$ cat config.mk
export PLATFORM = ihp-sg13g2
export DESIGN_NAME = clk_div_sched
export DESIGN_NICKNAME = d
export VERILOG_FILES = /design/src/rtl/clk_div_sched.sv
export SDC_FILE = /design/constraint.sdc
export NUM_CORES = 1
export LEC_CHECK = 0
export ABC_AREA = 1
export ABC_CLOCK_PERIOD_IN_PS = 7670
export BUFFER_PORTS_ARGS = -buffer_cell sg13g2_buf_4
export CAP_MARGIN = 20
export CORE_AREA = 18 18 203 206
export DETAILED_ROUTE_END_ITERATION = 8
export DIE_AREA = 0 0 221 224
export GPL_TIMING_DRIVEN = 0
export PLACE_DENSITY = 0.55
export SYNTH_ARGS = -nofsm -noshare
export SYNTH_HDL_FRONTEND = slang
export SYNTH_SLANG_ARGS = --single-unit
$ cat constraint.sdc
create_clock -name clk_50mHz -period 7.67 [get_ports clk_50mHz]
set_clock_uncertainty 0.2 [all_clocks]
set_input_delay 0.3835 -clock clk_50mHz [delete_from_list [all_inputs] [get_ports clk_50mHz]]
set_output_delay 0.3835 -clock clk_50mHz [all_outputs]
set_load 0.05 [all_outputs]
$ cat src/rtl/clk_div_sched.sv
`default_nettype none
// ----------------------------------------------------------------------------
// clk_div_sched : start/stop/drain sequencer for a counter clock divider with
// boundary-applied config. Optional macro TICK_CNT_EN adds a tick counter.
// Revision: 1.0
// ----------------------------------------------------------------------------
module clk_div_sched #(
  parameter int CNT_W      = 26,
  parameter int DEF_PERIOD = 50000000,
  parameter int DEF_HIGH   = 25000000
) (
  input  logic             clk_50mHz,
  input  logic             rst_n,
  input  logic             start,
  input  logic             stop,
  input  logic             cfg_valid,
  output logic             cfg_ready,
  input  logic [CNT_W-1:0] cfg_period,
  input  logic [CNT_W-1:0] cfg_high,
  output logic             clk_out,
  output logic             tick,
  output logic             busy,
  output logic             cfg_err
`ifdef TICK_CNT_EN
  ,
  output logic [15:0]      tick_cnt
`endif
);

  typedef enum logic [1:0] {
    S_IDLE  = 2'd0,
    S_RUN   = 2'd1,
    S_DRAIN = 2'd2
  } state_t;

  localparam logic [CNT_W-1:0] c_zero       = '0;
  localparam logic [CNT_W-1:0] c_one        = CNT_W'(1);
  localparam logic [CNT_W-1:0] c_two        = CNT_W'(2);
  localparam logic [CNT_W-1:0] c_def_period = CNT_W'(DEF_PERIOD);
  localparam logic [CNT_W-1:0] c_def_high   = CNT_W'(DEF_HIGH);

  state_t           r_state;
  state_t           w_state_nxt;
  logic [CNT_W-1:0] r_cnt;
  logic [CNT_W-1:0] r_period;
  logic [CNT_W-1:0] r_high;
  logic [CNT_W-1:0] r_pend_period;
  logic [CNT_W-1:0] r_pend_high;
  logic             r_pend_vld;
  logic             r_clk_out;
  logic             r_tick;
  logic             r_cfg_err;

  logic w_running;
  logic w_boundary;
  logic w_cfg_ok;
  logic w_cfg_take;
  logic w_apply;

  assign w_running  = (r_state != S_IDLE);
  assign w_boundary = w_running && (r_cnt == (r_period - c_one));
  assign w_cfg_ok   = (cfg_period >= c_two) && (cfg_high != c_zero) && (cfg_high < cfg_period);
  assign w_cfg_take = cfg_valid && !r_pend_vld;
  // Pending values only land when no period is in flight or exactly at its end.
  assign w_apply    = r_pend_vld && ((r_state == S_IDLE) || w_boundary);

  always_comb begin
    w_state_nxt = r_state;
    case (r_state)
      S_IDLE:  if (start) w_state_nxt = S_RUN;
      S_RUN:   if (stop) w_state_nxt = S_DRAIN;
      S_DRAIN: begin
        if (start && !stop)  w_state_nxt = S_RUN;
        else if (w_boundary) w_state_nxt = S_IDLE;
      end
      default: w_state_nxt = S_IDLE;
    endcase
  end

  always_ff @(posedge clk_50mHz or negedge rst_n) begin
    if (!rst_n) r_state <= S_IDLE;
    else        r_state <= w_state_nxt;
  end

  always_ff @(posedge clk_50mHz or negedge rst_n) begin
    if (!rst_n) begin
      r_cnt     <= c_zero;
      r_clk_out <= 1'b0;
      r_tick    <= 1'b0;
      r_cfg_err <= 1'b0;
    end else begin
      if (!w_running || w_boundary) r_cnt <= c_zero;
      else                          r_cnt <= r_cnt + c_one;
      r_clk_out <= w_running && (r_cnt < r_high);
      r_tick    <= w_boundary;
      r_cfg_err <= w_cfg_take && !w_cfg_ok;
    end
  end

  always_ff @(posedge clk_50mHz or negedge rst_n) begin
    if (!rst_n) begin
      r_period      <= c_def_period;
      r_high        <= c_def_high;
      r_pend_period <= c_zero;
      r_pend_high   <= c_zero;
      r_pend_vld    <= 1'b0;
    end else if (w_apply) begin
      r_period   <= r_pend_period;
      r_high     <= r_pend_high;
      r_pend_vld <= 1'b0;
    end else if (w_cfg_take && w_cfg_ok) begin
      r_pend_period <= cfg_period;
      r_pend_high   <= cfg_high;
      r_pend_vld    <= 1'b1;
    end
  end

`ifdef TICK_CNT_EN
  logic [15:0] r_tick_cnt;

  // Restarting from IDLE begins a fresh count; resuming out of DRAIN keeps it.
  always_ff @(posedge clk_50mHz or negedge rst_n) begin
    if (!rst_n)                         r_tick_cnt <= 16'd0;
    else if ((r_state == S_IDLE) && start) r_tick_cnt <= 16'd0;
    else if (w_boundary)                r_tick_cnt <= r_tick_cnt + 16'd1;
  end

  assign tick_cnt = r_tick_cnt;
`endif

  assign clk_out   = r_clk_out;
  assign tick      = r_tick;
  assign busy      = w_running;
  assign cfg_ready = !r_pend_vld;
  assign cfg_err   = r_cfg_err;

endmodule
`default_nettype wire

$ cat ihp-sg13g2_excerpts/config.mk
# Some lines of ihp-sg13g2/config.mk
# The design's config.mk overrides what is set with ?=.
export DONT_USE_CELLS += \
sg13g2_lgcp_1 \
sg13g2_sighold \
sg13g2_slgcp_1 \
sg13g2_dfrbp_2
export MIN_ROUTING_LAYER    ?= Metal2
export MAX_ROUTING_LAYER    ?= Metal5
$ cat ihp-sg13g2_excerpts/tech.lef
# Some lines of ihp-sg13g2/lef/sg13g2_tech.lef
LAYER Metal1
  TYPE ROUTING ;
  DIRECTION HORIZONTAL ;
  PITCH 0.42 ;
  WIDTH 0.16 ;
END Metal1
LAYER Metal2
  TYPE ROUTING ;
  DIRECTION VERTICAL ;
  PITCH 0.48 ;
  WIDTH 0.20 ;
END Metal2
LAYER Metal3
  TYPE ROUTING ;
  DIRECTION HORIZONTAL ;
  PITCH 0.42 ;
  WIDTH 0.20 ;
END Metal3
LAYER Metal4
  TYPE ROUTING ;
  DIRECTION VERTICAL ;
  PITCH 0.48 ;
  WIDTH 0.20 ;
END Metal4
LAYER Metal5
  TYPE ROUTING ;
  DIRECTION HORIZONTAL ;
  PITCH 0.42 ;
  WIDTH 0.20 ;
END Metal5
# Some lines of ihp-sg13g2/lef/sg13g2_stdcell.lef
SITE CoreSite
  CLASS CORE ;
  SIZE 0.48 BY 3.78 ;
END CoreSite
$ cat ihp-sg13g2_excerpts/setRC.tcl
# Some lines of ihp-sg13g2/setRC.tcl
# kohm/um and pF/um, for estimates until the routed wires are extracted.
set_layer_rc -layer Metal2 -resistance 2.53519E-03 -capacitance 1.69121E-04
set_layer_rc -layer Metal3 -resistance 1.54329E-03 -capacitance 1.82832E-04
set_layer_rc -layer Metal4 -resistance 6.31424E-04 -capacitance 1.66454E-04
set_layer_rc -layer Metal5 -resistance 6.84051E-04 -capacitance 8.57431E-05
set_wire_rc -signal -resistance 2.07259E-03 -capacitance 1.73072E-04
set_wire_rc -clock -resistance 2.48603E-03 -capacitance 1.44812E-04
$ cat ihp-sg13g2_excerpts/cells.lib
/* Excerpt of the cell library that the flow read, with its values unchanged. It holds, for a
   selection of cell families, the type with the most total area after synthesis of the first run.
   Some cells of the worst setup path after synthesis of the first run are included. Delay tables
   are given for some arcs of that path. The other tables are samples, cut to their first index
   points. Other cells, attributes and tables are omitted. */
/* ihp-sg13g2/lib/sg13g2_stdcell_typ_1p20V_25C.lib */
library (sg13g2_stdcell_typ_1p20V_25C) {
  delay_model : table_lookup;
  capacitive_load_unit (1,pf);
  leakage_power_unit : "1pW";
  time_unit : "1ns";
  voltage_unit : "1V";
  nom_temperature : 25;
  nom_voltage : 1.2;
  operating_conditions (sg13g2_stdcell_typ_1p20V_25C) {
    process : 1;
    temperature : 25;
    voltage : 1.2;
  }
  lu_table_template (TIMING_DELAY_7x7ds1) {
    variable_1 : input_net_transition;
    variable_2 : total_output_net_capacitance;
  }
  power_lut_template (passive_POWER_7x1ds1) {
    variable_1 : input_transition_time;
  }
  cell (sg13g2_dfrbpq_1) {
    area : 48.9888;
    cell_leakage_power : 510.516;
    pin (Q) {
      direction : "output";
      function : "IQ";
      max_capacitance : 0.3;
    }
    pin (CLK) {
      direction : "input";
      capacitance : 0.00276968;
      rise_capacitance : 0.00296935;
      fall_capacitance : 0.00253673;
      internal_power () {
        rise_power (passive_POWER_7x1ds1) {
          index_1 ("0.0186, 0.0966, 0.174");
          values ( \
            "0.0110468, 0.0106605, 0.0106869" \
          );
        }
      }
    }
    pin (D) {
      direction : "input";
      capacitance : 0.00141962;
      rise_capacitance : 0.00140953;
      fall_capacitance : 0.00142972;
    }
    pin (RESET_B) {
      direction : "input";
      capacitance : 0.00508666;
      rise_capacitance : 0.00509659;
      fall_capacitance : 0.00507838;
    }
    ff (IQ,IQN) {
      clear : "RESET_B'";
      clocked_on : "CLK";
      next_state : "D";
    }
  }
  cell (sg13g2_inv_1) {
    area : 5.4432;
    cell_leakage_power : 63.0032;
    pin (Y) {
      direction : "output";
      function : "!(A)";
      max_capacitance : 0.3;
    }
    pin (A) {
      direction : "input";
      capacitance : 0.00286745;
      rise_capacitance : 0.0029192;
      fall_capacitance : 0.00281571;
    }
  }
  cell (sg13g2_nand2_1) {
    area : 7.2576;
    cell_leakage_power : 81.2456;
    pin (Y) {
      direction : "output";
      function : "!(A*B)";
      max_capacitance : 0.3;
    }
    pin (A) {
      direction : "input";
      capacitance : 0.00288593;
      rise_capacitance : 0.00292764;
      fall_capacitance : 0.00284422;
    }
    pin (B) {
      direction : "input";
      capacitance : 0.00297812;
      rise_capacitance : 0.00309603;
      fall_capacitance : 0.0028602;
    }
  }
  cell (sg13g2_nand3_1) {
    area : 9.072;
    pin (Y) {
      direction : "output";
      function : "!(A*B*C)";
      max_capacitance : 0.3;
      timing () {
        related_pin : "B";
        timing_sense : negative_unate;
        timing_type : combinational;
        cell_fall (TIMING_DELAY_7x7ds1) {
          index_1 ("0.0186, 0.0966, 0.174, 0.3294, 0.6408, 1.263, 2.5074");
          index_2 ("0.001, 0.0234, 0.039, 0.0648, 0.108, 0.18, 0.3");
          values ( \
            "0.0533148, 0.188643, 0.281644, 0.435409, 0.692412, 1.12095, 1.83511", \
            "0.0793009, 0.223065, 0.316535, 0.470481, 0.727995, 1.15692, 1.87092", \
            "0.0964369, 0.254611, 0.349713, 0.504202, 0.761771, 1.19054, 1.9057", \
            "0.119542, 0.308527, 0.411013, 0.569884, 0.82877, 1.25777, 1.97299", \
            "0.151558, 0.395689, 0.514605, 0.689952, 0.960926, 1.39386, 2.10871", \
            "0.19783, 0.52577, 0.675432, 0.886294, 1.19177, 1.65365, 2.38264", \
            "0.268195, 0.709684, 0.911292, 1.18024, 1.55747, 2.09096, 2.88425" \
          );
        }
      }
    }
    pin (A) {
      direction : "input";
      capacitance : 0.00287977;
      rise_capacitance : 0.00291574;
      fall_capacitance : 0.0028438;
    }
    pin (B) {
      direction : "input";
      capacitance : 0.00300949;
      rise_capacitance : 0.00311491;
      fall_capacitance : 0.00290407;
    }
    pin (C) {
      direction : "input";
      capacitance : 0.00297917;
      rise_capacitance : 0.00310025;
      fall_capacitance : 0.00285809;
    }
  }
  cell (sg13g2_nor2_2) {
    area : 10.8864;
    pin (Y) {
      direction : "output";
      function : "!(A+B)";
      max_capacitance : 0.3;
      timing () {
        related_pin : "A";
        timing_sense : negative_unate;
        timing_type : combinational;
        cell_rise (TIMING_DELAY_7x7ds1) {
          index_1 ("0.0186, 0.0966, 0.174, 0.3294, 0.6408, 1.263, 2.5074");
          index_2 ("0.001, 0.0234, 0.039, 0.0648, 0.108, 0.18, 0.3");
          values ( \
            "0.0393946, 0.106203, 0.15156, 0.226241, 0.351065, 0.55913, 0.905332", \
            "0.0627281, 0.136898, 0.183051, 0.258155, 0.383367, 0.591488, 0.938075", \
            "0.0745904, 0.16073, 0.209575, 0.286174, 0.411712, 0.620061, 0.966714", \
            "0.0886413, 0.198483, 0.254663, 0.338018, 0.468399, 0.678387, 1.02547", \
            "0.103554, 0.253653, 0.325128, 0.424193, 0.570256, 0.792368, 1.14477", \
            "0.12346, 0.326083, 0.422011, 0.551189, 0.728166, 0.984079, 1.36435", \
            "0.151259, 0.4223, 0.551574, 0.725507, 0.961217, 1.27751, 1.72753" \
          );
        }
      }
    }
    pin (A) {
      direction : "input";
      capacitance : 0.00580332;
      rise_capacitance : 0.0057576;
      fall_capacitance : 0.00584904;
    }
    pin (B) {
      direction : "input";
      capacitance : 0.00560432;
      rise_capacitance : 0.00575112;
      fall_capacitance : 0.00545751;
    }
  }
  cell (sg13g2_o21ai_1) {
    area : 9.072;
    cell_leakage_power : 126.64;
    pin (Y) {
      direction : "output";
      function : "!((A1+A2)*B1)";
      max_capacitance : 0.3;
    }
    pin (A1) {
      direction : "input";
      capacitance : 0.00337155;
      rise_capacitance : 0.00346418;
      fall_capacitance : 0.00327892;
    }
    pin (A2) {
      direction : "input";
      capacitance : 0.0033406;
      rise_capacitance : 0.00352754;
      fall_capacitance : 0.00315366;
    }
    pin (B1) {
      direction : "input";
      capacitance : 0.00320963;
      rise_capacitance : 0.00329962;
      fall_capacitance : 0.00311964;
    }
  }
}
# Yosys cells after proc, flatten, opt, wreduce, memory -nomap -nowiden
# Cells that the tools add are included.
[word_totals]
register_bits = 136
latchBits = 0
mem_bits_rw = 0
mem_bits_ro = 0
inputBits = 57
output_inout_bits = 5
mem_count = 0
[op_classes]
n_addsub = 2
n_mul = 0
n_div = 0
n_lt_le_gt_ge = 3
eq_ne = 6
shift = 0
muxes = 8
bitwise = 1
n_reduce_logical = 21
[op_table]
columns = ["op", "n"]
rows = [
  ["26-bit less-than comparator", 2],
  ["26-bit by 1-bit adder with 26-bit output, second input constant", 1],
  ["26-bit == test", 1],
  ["26-bit by 2-bit greater-or-equal comparator with 1-bit output, second input constant", 1],
  ["26-bit two-way mux", 1],
  ["26-bit nonzero test", 1],
  ["26-bit by 1-bit subtractor with 26-bit output, second input constant", 1],
  ["1-bit logical AND", 9],
  ["2-bit two-way mux", 4],
  ["2-bit case mux with 3 select lines", 1],
  ["1-bit zero test", 4],
  ["2-bit != test, second input constant", 2],
  ["2-bit nonzero test", 2],
  ["3-bit != test, second input constant", 1],
  ["3-bit AND reduction", 1],
  ["2-bit by 1-bit == test with 1-bit output, second input constant", 1],
  ["2-bit == test, second input constant", 1],
  ["2-bit zero test", 1],
  ["1-bit logical OR", 2],
  ["1-bit two-way mux", 2],
  ["2-bit AND reduction", 1],
  ["1-bit inverter", 1],
]

# Depth between registers and ports, before layout
# Gate-level depths: netlist of the first run.
[depth]
ltp_word = 7
mapped_depth = 27
mapped_depth_nobuf = 27

# Worst setup path before layout of the first run
# OpenSTA, ideal clock, no wires.
[synth_path]
path_kind = "reg2reg"
from = "register r_period[1]"
to = "register r_pend_vld"
setup_ps = 117
arrival_ps = 2533
t_required_ps = 7353
setup_slack_ps = 4821
path_stages_with_launch = 21
n_path_buf = 4
cell_sequence = "dfrbpq_1 nor2_2 nand4_1 nor3_2 nand4_1 nor3_2 nand4_1 nor3_2 nand3_1 buf_4 nor3_2 nand3_1 xnor2_1 xnor2_1 nand3_1 nand2_2 buf_8 nand2_2 buf_8 buf_16 and2_1"
[synth_via]
elab_chain_cells = 6
elab_cells_between_ends = 7
cone_classes = "1 x add/sub; 1 x eq/ne; 1 x mux; 4 x reduce/logical"
[synth_lines]
columns = ["item", "line_no", "rtl"]
rows = [
  ["start, declared", "45", "logic [CNT_W-1:0] r_period;"],
  ["start signal, assigned", "102", "r_period <= c_def_period;"],
  ["start signal, assigned", "108", "r_period <= r_pend_period;"],
  ["26-bit by 1-bit subtractor with 26-bit output *", "61", "assign w_boundary = w_running && (r_cnt == (r_period - c_one));"],
  ["26-bit == test *", "61", ""],
  ["1-bit logical AND *", "61", ""],
  ["1-bit logical OR *", "65", "assign w_apply = r_pend_vld && ((r_state == S_IDLE) || w_boundary);"],
  ["1-bit logical AND *", "65", ""],
  ["1-bit two-way mux / 2-bit nonzero test (equally long branches)", "-", ""],
  ["end signal, assigned", "106", "r_pend_vld <= 1'b0;"],
  ["end signal, assigned", "110", "r_pend_vld <= 1'b0;"],
  ["end signal, assigned", "114", "r_pend_vld <= 1'b1;"],
  ["end, declared", "49", "logic r_pend_vld;"],
]
# Mark *: on every way between the ends. The rest lies on a longest branch, timed or not.
# A chain may end at the register's enable or synchronous reset.

# Worst setup path after layout of the first run
[layout_path]
from = "register r_period[1]"
to = "register r_cnt[21]"
[layout_via]
elab_chain_cells = 5
[layout_lines]
columns = ["item", "line_no", "rtl"]
rows = [
  ["26-bit by 1-bit subtractor with 26-bit output", "61", ""],
  ["26-bit == test", "61", ""],
  ["1-bit logical AND", "61", ""],
  ["1-bit logical OR", "92", "if (!w_running || w_boundary) r_cnt <= c_zero;"],
  ["26-bit two-way mux", "92", ""],
  ["end signal, assigned", "87", "r_cnt <= c_zero;"],
  ["end signal, assigned", "92", ""],
  ["end signal, assigned", "93", "else r_cnt <= r_cnt + c_one;"],
  ["end, declared", "44", "logic [CNT_W-1:0] r_cnt;"],
]
# Every way passes these cells.

# Cells and area after synthesis of the first run, for the excerpt's cell types
[synth_cells_by_type]
columns = ["cell_type", "n", "area_um2"]
rows = [
  ["dfrbpq_1", 136, 6662.5],
  ["nand2_1", 153, 1110.4],
  ["inv_1", 145, 789.3],
  ["nand3_1", 87, 789.3],
  ["o21ai_1", 77, 698.5],
  ["nor2_2", 3, 32.7],
  ["other types (22)", 346, 3653.5],
  ["total", 947, 13736.1],
]

# Slew, load and delay along the worst setup path after synthesis of the first run
# OpenSTA, ideal clock, no wires.
[synth_path_start]
path_kind = "reg2reg"
launch_clock_arrival_ns = 0.0000
[synth_arcs]
columns = ["cell_type", "arc", "edges", "in_slew_ns", "fanout", "output_load_pF", "cell_delay_ns"]
rows = [
  ["dfrbpq_1", "CLK->Q", "rise->fall", 0.0000, 4, 0.0202, 0.1923],
  ["nor2_2", "A->Y", "fall->rise", 0.0695, 3, 0.0088, 0.0794],
  ["nand4_1", "A->Y", "rise->fall", 0.0621, 4, 0.0165, 0.1982],
  ["nor3_2", "C->Y", "fall->rise", 0.2141, 5, 0.0168, 0.1715],
  ["nand4_1", "A->Y", "rise->fall", 0.1636, 5, 0.0168, 0.2401],
  ["nor3_2", "C->Y", "fall->rise", 0.2282, 2, 0.0058, 0.1162],
  ["nand4_1", "A->Y", "rise->fall", 0.1032, 4, 0.0140, 0.1937],
  ["nor3_2", "C->Y", "fall->rise", 0.1924, 3, 0.0109, 0.1369],
  ["nand3_1", "A->Y", "rise->fall", 0.1274, 1, 0.0036, 0.0935],
  ["buf_4", "A->X", "fall->fall", 0.0723, 5, 0.0195, 0.1011],
  ["nor3_2", "C->Y", "fall->rise", 0.0315, 1, 0.0029, 0.0588],
  ["nand3_1", "A->Y", "rise->fall", 0.0583, 4, 0.0136, 0.1372],
  ["xnor2_1", "B->Y", "fall->rise", 0.1378, 1, 0.0051, 0.1123],
  ["xnor2_1", "B->Y", "rise->rise", 0.0906, 1, 0.0031, 0.1043],
  ["nand3_1", "B->Y", "rise->fall", 0.0676, 3, 0.0112, 0.1334],
  ["nand2_2", "A->Y", "fall->rise", 0.1196, 1, 0.0087, 0.0581],
  ["buf_8", "A->X", "rise->rise", 0.0832, 7, 0.0277, 0.0978],
  ["nand2_2", "A->Y", "rise->fall", 0.0301, 1, 0.0084, 0.0477],
  ["buf_8", "A->X", "fall->fall", 0.0422, 8, 0.0924, 0.1066],
  ["buf_16", "A->X", "fall->fall", 0.0501, 10, 0.0520, 0.0872],
  ["and2_1", "B->X", "fall->fall", 0.0266, 1, 0.0014, 0.0662],
]
[synth_path_end]
arrival_ns = 2.5327
t_required_ns = 7.3533
setup_slack_ns = 4.8206

==> reports/metrics.cfg, run 1 <==
[outcome]
status = complete, but fails checks
violations = fanout limit

[clock_tree]
numCtsBuffers = 49
cts_sinks = 136
cts_buffer_depth = 3
clock-root-buffer = buf_8
htree_num_levels = 5
cts_setup_buffers = 0
clock_latency_ns = 0.37
tritoncts = built
clk_pin_slew_worst_paths_ns = 0.02

[drt]
first_iter_violations = 269
vias = 6439
wl_um = 27100
wl_metal2_um = 13600
dr_wl_metal3_um = 12900
drc = 0
wl_per_cell_um = 23.7
viasPerCell = 5.62
route.metal4.wl_um = 604
dr.pass1.iters = 4
ant_nets = 0

[synthesis]
ys_warn_count = 1
netlist_area_um2 = 13700
synth_seq_cells = 136
synth-seq-area-share_pct = 48.5
synth.avg_cell_area_um2 = 14.5
yosys.cell_types.count = 28
synth.net_count = 1004
synthCells = 947

[floorplan]
die_h_um = 224
ios = 62
rows = 49
tap_cells = 0
die_x_um = 221
start_util_pct = 40.2
dieArea_um2 = 49500
core_area_um2 = 34100

[pwr]
peakVddDrop_mv = 3.96
power_per_cell_area_nw_per_um2 = 183
p_total_mw = 3.11
leakage_nw = 1190

[critical_path]
crit_slowest_cell = nand4_1
critical_path_class = reg -> reg
required_ns = 7.71
critPathLaunchType = flip-flop
cp_max_fo = 8
worstRegToRegCells = 22
crit_family = simple AND/OR/NAND/NOR gates
crit_chain = nor2_2, nand4_1, nor3_2, nand4_1, nor3_2, nand4_1, nor3_2, nand3_1, buf_4, nor3_2, nand3_1, nand3_1, nand2_1, nor3_2, nand3_1, nand2_2, buf_8, buf_8, buf_1, buf_4, buf_1, nor3_1
worst_path_most_repeated_cell = nor3_2
crit_cells = 22
max_stage_delay_ns = 0.30
crit_buf_inv = 6
critPathArrivalTime_ns = 3.77
end_kind = flip-flop

[final_layout]
diodes = 0
drive_gt1_share_pct = 20.7
fin_util_pct = 49.7
final_nets = 1196
area_growth_pct = 23.6

[timing]
relSlewSlack_pct = 87.6
worstMarginPinSlew_ns = 0.312
finalHoldViolCount = 0
min_period_ns = 3.72
drv_slew = 0
tns_ns = 0
setup_viol = 0
finalCritPeriodShare_pct = 48.6
rsz0062_at_grt = no
drv_fanout = 1
max_freq_mhz = 269

[grt]
track_usage_pct = 7.56
grt_overflow = 0
grt_max_degree = 17
grt_pass1_vias = 6895
antenna_found_initial = 0
grt_first_pass_wirelength_um = 43000

[place]
hpwl_um = 21600
port_buffers = 61
gp_congestion = 0.514

[min_path]
min_path_cells = 3
hold_class = in -> reg

[job]
maxCapViolations = 0

final timing paths:
path                                start           endpoint  slack, ns
min in group asynchronous           rst_n        r_period[8]       0.39
setup reg to reg              r_period[1]          r_cnt[21]       3.95
hold reg to reg            r_pend_high[6]     r_pend_high[6]       0.09
setup / recovery              r_period[1]          r_cnt[21]       3.95
hold / removal             cfg_period[25]  r_pend_period[25]       0.02
max in group asynchronous           rst_n          r_cnt[20]       6.30
logic make-up (layout without fill, tap and decap cells):
| logic type | count (synthesis) | count (layout) | share of synthesized area (%) |
|---|---|---|---|
| XOR/XNOR | 22 | 22 | 2.32 |
| AO/OA/AOI/OAI | 116 | 116 | 7.97 |
| buffers and inverters | 179 | 377 | 9.48 |
| flip-flops | 136 | 136 | 48.5 |
| AND/OR/NAND/NOR | 494 | 494 | 31.7 |
worst min-delay path, cell delays in order:
cell and delay, ns:
buf_4 0.06, inv_1 0.05, o21ai_1 0.06
through the flow:
stage / hold slack (ns) / worst slack, ns / cell area [um^2] / instances
CTS: 0.0000444 / 3.90 / 17000 / 1144
floorplan: 0.0657 / 4.82 / 13700 / 947
global placement: 0.0788 / 4.30 / 14600 / 1008
finish: 0.0204 / 3.95 / 17000 / 1145
detailed placement: 0.0816 / 3.91 / 15000 / 1063
global route: 0.000775 / 3.54 / 17000 / 1145
cell usage in the layout, fill, tap and decap left out:
cell           instances
xnor2_1               22
dfrbpq_1             136
a21oi_1               18
nand2_1              153
a21o_1                 1
buf_1                 72
nand4_1               11
and3_1                 1
nor2b_2                1
nand3_1               87
dlygate4sd3_1         25
buf_4                 63
nor2_2                 3
and2_1                 2
buf_16                21
buf_8                 36
nand2b_1              13
nor3_2                 5
nand2_2              101
a22oi_1               19
nor3_1                31
nor4_1                10
buf_2                  7
inv_1                153
o21ai_1               77
and4_1                 1
a221oi_1               1
nor2b_1                7
nor2_1                68
synth_stat cells, drive strengths merged:
library cell  number  area (um^2)
nor2b              8         76.2
buf               34          513
and3               1         12.7
and2               2         18.1
and4               1         14.5
a22oi             19          206
nand4             11          120
a21oi             18          163
nand2b            13          118
o21ai             77          699
nand3             87          789
nor2              71          526
dfrbpq           136         6660
a21o               1         12.7
a221oi             1         14.5
nand2            254         2210
nor4              10          109
xnor2             22          319
inv              145          789
nor3              36          363
where the power goes:
part	switching, mW	total [mW]	internal, mW
logic	0.427	0.765	0.338
registers	0.132	1.46	1.33
clock network	0.260	0.881	0.620
total	0.819	3.11	2.29
registers in the layout, summed over array words and instances (netlist names):
name,count
r_cnt,26
r_high,26
r_pend_high,26
r_pend_period,26
r_period,26
r_state,2
cfg_err,1
clk_out,1
r_pend_vld,1
tick,1
what timing repair did:
item | in CTS | in global routing
hold buffers | 24 | 1
endpoints found under the hold margin | 24 | 1
resized for setup | 0 | 0
routing by layer:
metal	GRT usage, %	share of wire (%)
Metal2	17.4	50
Metal3	13.1	48
Metal4	0.0870	2.2
Metal5	0	0
final cells by class:
| type | instances | area, um^2 |
|---|---|---|
| Buffer | 34 | 513 |
| Clock buffer | 49 | 1500 |
| Clock inverter | 8 | 43.5 |
| Fill cell | 1990 | 17200 |
| Inverter | 145 | 789 |
| Multi-Input combinational cell | 632 | 5770 |
| Sequential cell | 136 | 6660 |
| Timing Repair Buffer | 141 | 1690 |
Note: power is estimated with default switching activity, not from simulation.
==> inputs of run 2 (changes only) <==
--- a/config.mk
+++ b/config.mk
@@ -6,7 +6,7 @@
 export NUM_CORES = 1
 export LEC_CHECK = 0
 export ABC_AREA = 1
-export ABC_CLOCK_PERIOD_IN_PS = 7670
+export ABC_CLOCK_PERIOD_IN_PS = 3510
 export BUFFER_PORTS_ARGS = -buffer_cell sg13g2_buf_4
 export CAP_MARGIN = 20
 export CORE_AREA = 18 18 203 206
==> constraint.sdc (replaced) <==
create_clock -name clk_50mHz -period 3.51 [get_ports clk_50mHz]
set_clock_uncertainty 0.2 [all_clocks]
set_input_delay 0.1755 -clock clk_50mHz [delete_from_list [all_inputs] [get_ports clk_50mHz]]
set_output_delay 0.1755 -clock clk_50mHz [all_outputs]
set_load 0.05 [all_outputs]
==> reports/metrics.cfg, run 2 (same netlist as run 1, synthesis figures left out) <==
[outcome]
status = complete, but fails checks
violations = fanout limit

[critical_path]
worstRegToRegCells = 23  ; +4.5%
crit_chain = nor2_2, nand4_1, nor3_2, nand4_1, buf_1, nor3_2, nand4_1, nor3_2, nand3_1, buf_4, nor3_2, nand3_1, nor3_1, a21oi_1, nor2_1, nand3_1, nand2_2, buf_8, buf_8, buf_2, buf_4, buf_1, nor3_1
cp_max_fo = 8  ; unchanged
critPathLaunchType = flip-flop
critPathArrivalTime_ns = 3.29  ; -0.48 ns
worst_path_most_repeated_cell = nor3_2
critical_path_class = reg -> reg
end_kind = flip-flop
max_stage_delay_ns = 0.23  ; -0.07 ns
crit_slowest_cell = dfrbpq_1
required_ns = 3.55  ; -4.16 ns

[grt]
grt_max_degree = 17  ; unchanged
track_usage_pct = 7.71  ; +0.15 points
grt_pass1_vias = 7010  ; +1.7%
grt_first_pass_wirelength_um = 44000  ; +2.2%
antenna_found_initial = 0  ; unchanged
grt_overflow = 0  ; unchanged

[timing]
relSlewSlack_pct = 87.7  ; +0.17 points
hold_ws_ns = 0.0878  ; +0.0673 ns
setup_viol = 0  ; unchanged
drv_fanout = 1  ; unchanged
max_freq_mhz = 308  ; +15%
min_period_ns = 3.25  ; -0.474 ns
worstMarginPinSlew_ns = 0.308  ; -0.00417 ns
finalCritPeriodShare_pct = 92.6  ; +44 points
drv_slew = 0  ; unchanged
finalHoldViolCount = 0  ; unchanged
layout_setup_ws_ns = 0.260  ; -3.69 ns

[final_layout]
final_nets = 1237  ; +3.4%
area_growth_pct = 27.9
layout_common_cells = inv_1, nand2_1, dfrbpq_1
fillers = 1939  ; -2.6%
diodes = 0  ; unchanged
drive_gt1_share_pct = 20.1  ; -0.63 points
fin_util_pct = 51.5  ; +1.7 points

[clock_tree]
cts_sinks = 136  ; unchanged
tritoncts = built
htree_num_levels = 5  ; unchanged
clock-root-buffer = buf_8
cts_buffer_depth = 3  ; unchanged
clock_latency_ns = 0.37  ; about the same
clk_pin_slew_worst_paths_ns = 0.03  ; about the same
numCtsBuffers = 49  ; unchanged

[pwr]
power_per_cell_area_nw_per_um2 = 390  ; +110%
seq_power_share_pct = 46.7  ; -0.4 points
p_int_mw = 5.04  ; +120%
power.switching_mw = 1.80  ; +120%
peakVddDrop_mv = 8.66  ; +120%
power_frac_comb_pct = 25.2  ; +0.6 points
p_sw_share_pct = 26.3  ; about the same
p_clk_share_pct = 28.1  ; -0.2 points
leakage_nw = 1160  ; -2.0%

[drt]
viasPerCell = 5.55  ; -1.2%
dr.pass1.iters = 4  ; unchanged
vias = 6588  ; +2.3%
wl_um = 27800  ; +2.7%
first_iter_violations = 275  ; +2.2%
wl_per_cell_um = 23.4  ; -0.87%
ant_nets = 0  ; unchanged
drc = 0  ; unchanged

[floorplan]
dieArea_um2 = 49500  ; unchanged
die_h_um = 224  ; unchanged
ios = 62  ; unchanged
start_util_pct = 40.2  ; unchanged
die_x_um = 221  ; unchanged
tap_cells = 0  ; unchanged
core_area_um2 = 34100  ; unchanged
rows = 49  ; unchanged

[min_path]
min_path_cells = 2  ; -1
hold_class = reg -> reg

[place]
port_buffers = 61  ; unchanged
dp_slack_ns = -0.245  ; -4.16 ns
hpwl_um = 21600  ; unchanged
gp_congestion = 0.514  ; unchanged

[job]
maxCapViolations = 0  ; unchanged

## run 2: cell types whose count changed in the layout (fill, tap and decap cells not counted), sizes merged
cell,before,now
buf,199,208
dlygate4sd3,25,57
## run 2: power groups by stage
stage / logic, mW / clock network, mW / registers [mW]
after floorplan: 1.21 / 0 / 3.13
after global placement: 1.55 / 0 / 3.22
after detailed placement: 1.66 / 0 / 3.22
after CTS: 1.72 / 1.94 / 3.21
after global routing: 1.93 / 2.03 / 3.26
final: 1.72 / 1.93 / 3.20
## run 2: what timing repair did
item / 4_1_cts / 5_1_grt
hold endpoints to repair: 55 / 0
hold buffers: 57 / 0
setup endpoints to repair: 64 / 71
gates resized for setup: 1 / 0
setup buffers: 2 / 7
pin swaps: 1 / 2
## run 2: worst max-delay path, delay by kind of cell (launching register included)
family	cells	cell delay [ns]
flip-flops	1	0.23
AO/OA/AOI/OAI	1	0.06
AND/OR/NAND/NOR	15	1.76
buffers and inverters	7	0.88
## run 2: per-stage QoR
step                      setup TNS (ns)  cell area (um^2)  instances  power [mW]
after floorplan                        0             13700        947        4.35
after global placement                 0             14600       1008        4.78
after detailed placement           -6.98             15000       1063        4.89
after CTS                              0             17500       1179        6.88
after global routing            -0.00122             17600       1186        7.22
final                                  0             17600       1186        6.85
## run 2: worst paths after layout
check	startpoint	endpoint	slack [ns]
max	r_period[0]	r_cnt[21]	0.26
min	r_pend_high[13]	r_pend_high[13]	0.09
max reg2reg	r_period[0]	r_cnt[21]	0.26
min reg2reg	r_pend_high[13]	r_pend_high[13]	0.09
max in group asynchronous	rst_n	r_cnt[20]	2.35
min in group asynchronous	rst_n	r_period[8]	0.17
## run 2: final cells by class
| cell class | count | area (um^2) | area share, % |
|---|---|---|---|
| Buffer | 34 | 513 | 2.92 |
| Timing Repair Buffer | 182 | 2280 | 13.0 |
| Clock buffer | 49 | 1500 | 8.56 |
| Inverter | 145 | 789 | 4.49 |
| Sequential cell | 136 | 6660 | 37.9 |
| Clock inverter | 8 | 43.5 | 0.248 |
| Multi-Input combinational cell | 632 | 5770 | 32.9 |
## run 2: routing by layer
metal | vias up | routed length [um] | GRT usage (%) | part of all wire [%]
Metal1 | 3613 | - | - | -
Metal2 | 2897 | 14200 | 18.0 | 51
Metal3 | 78 | 13000 | 13.1 | 47
Metal4 | 0 | 606 | 0.148 | 2.2
Metal5 | - | 0 | 0 | 0
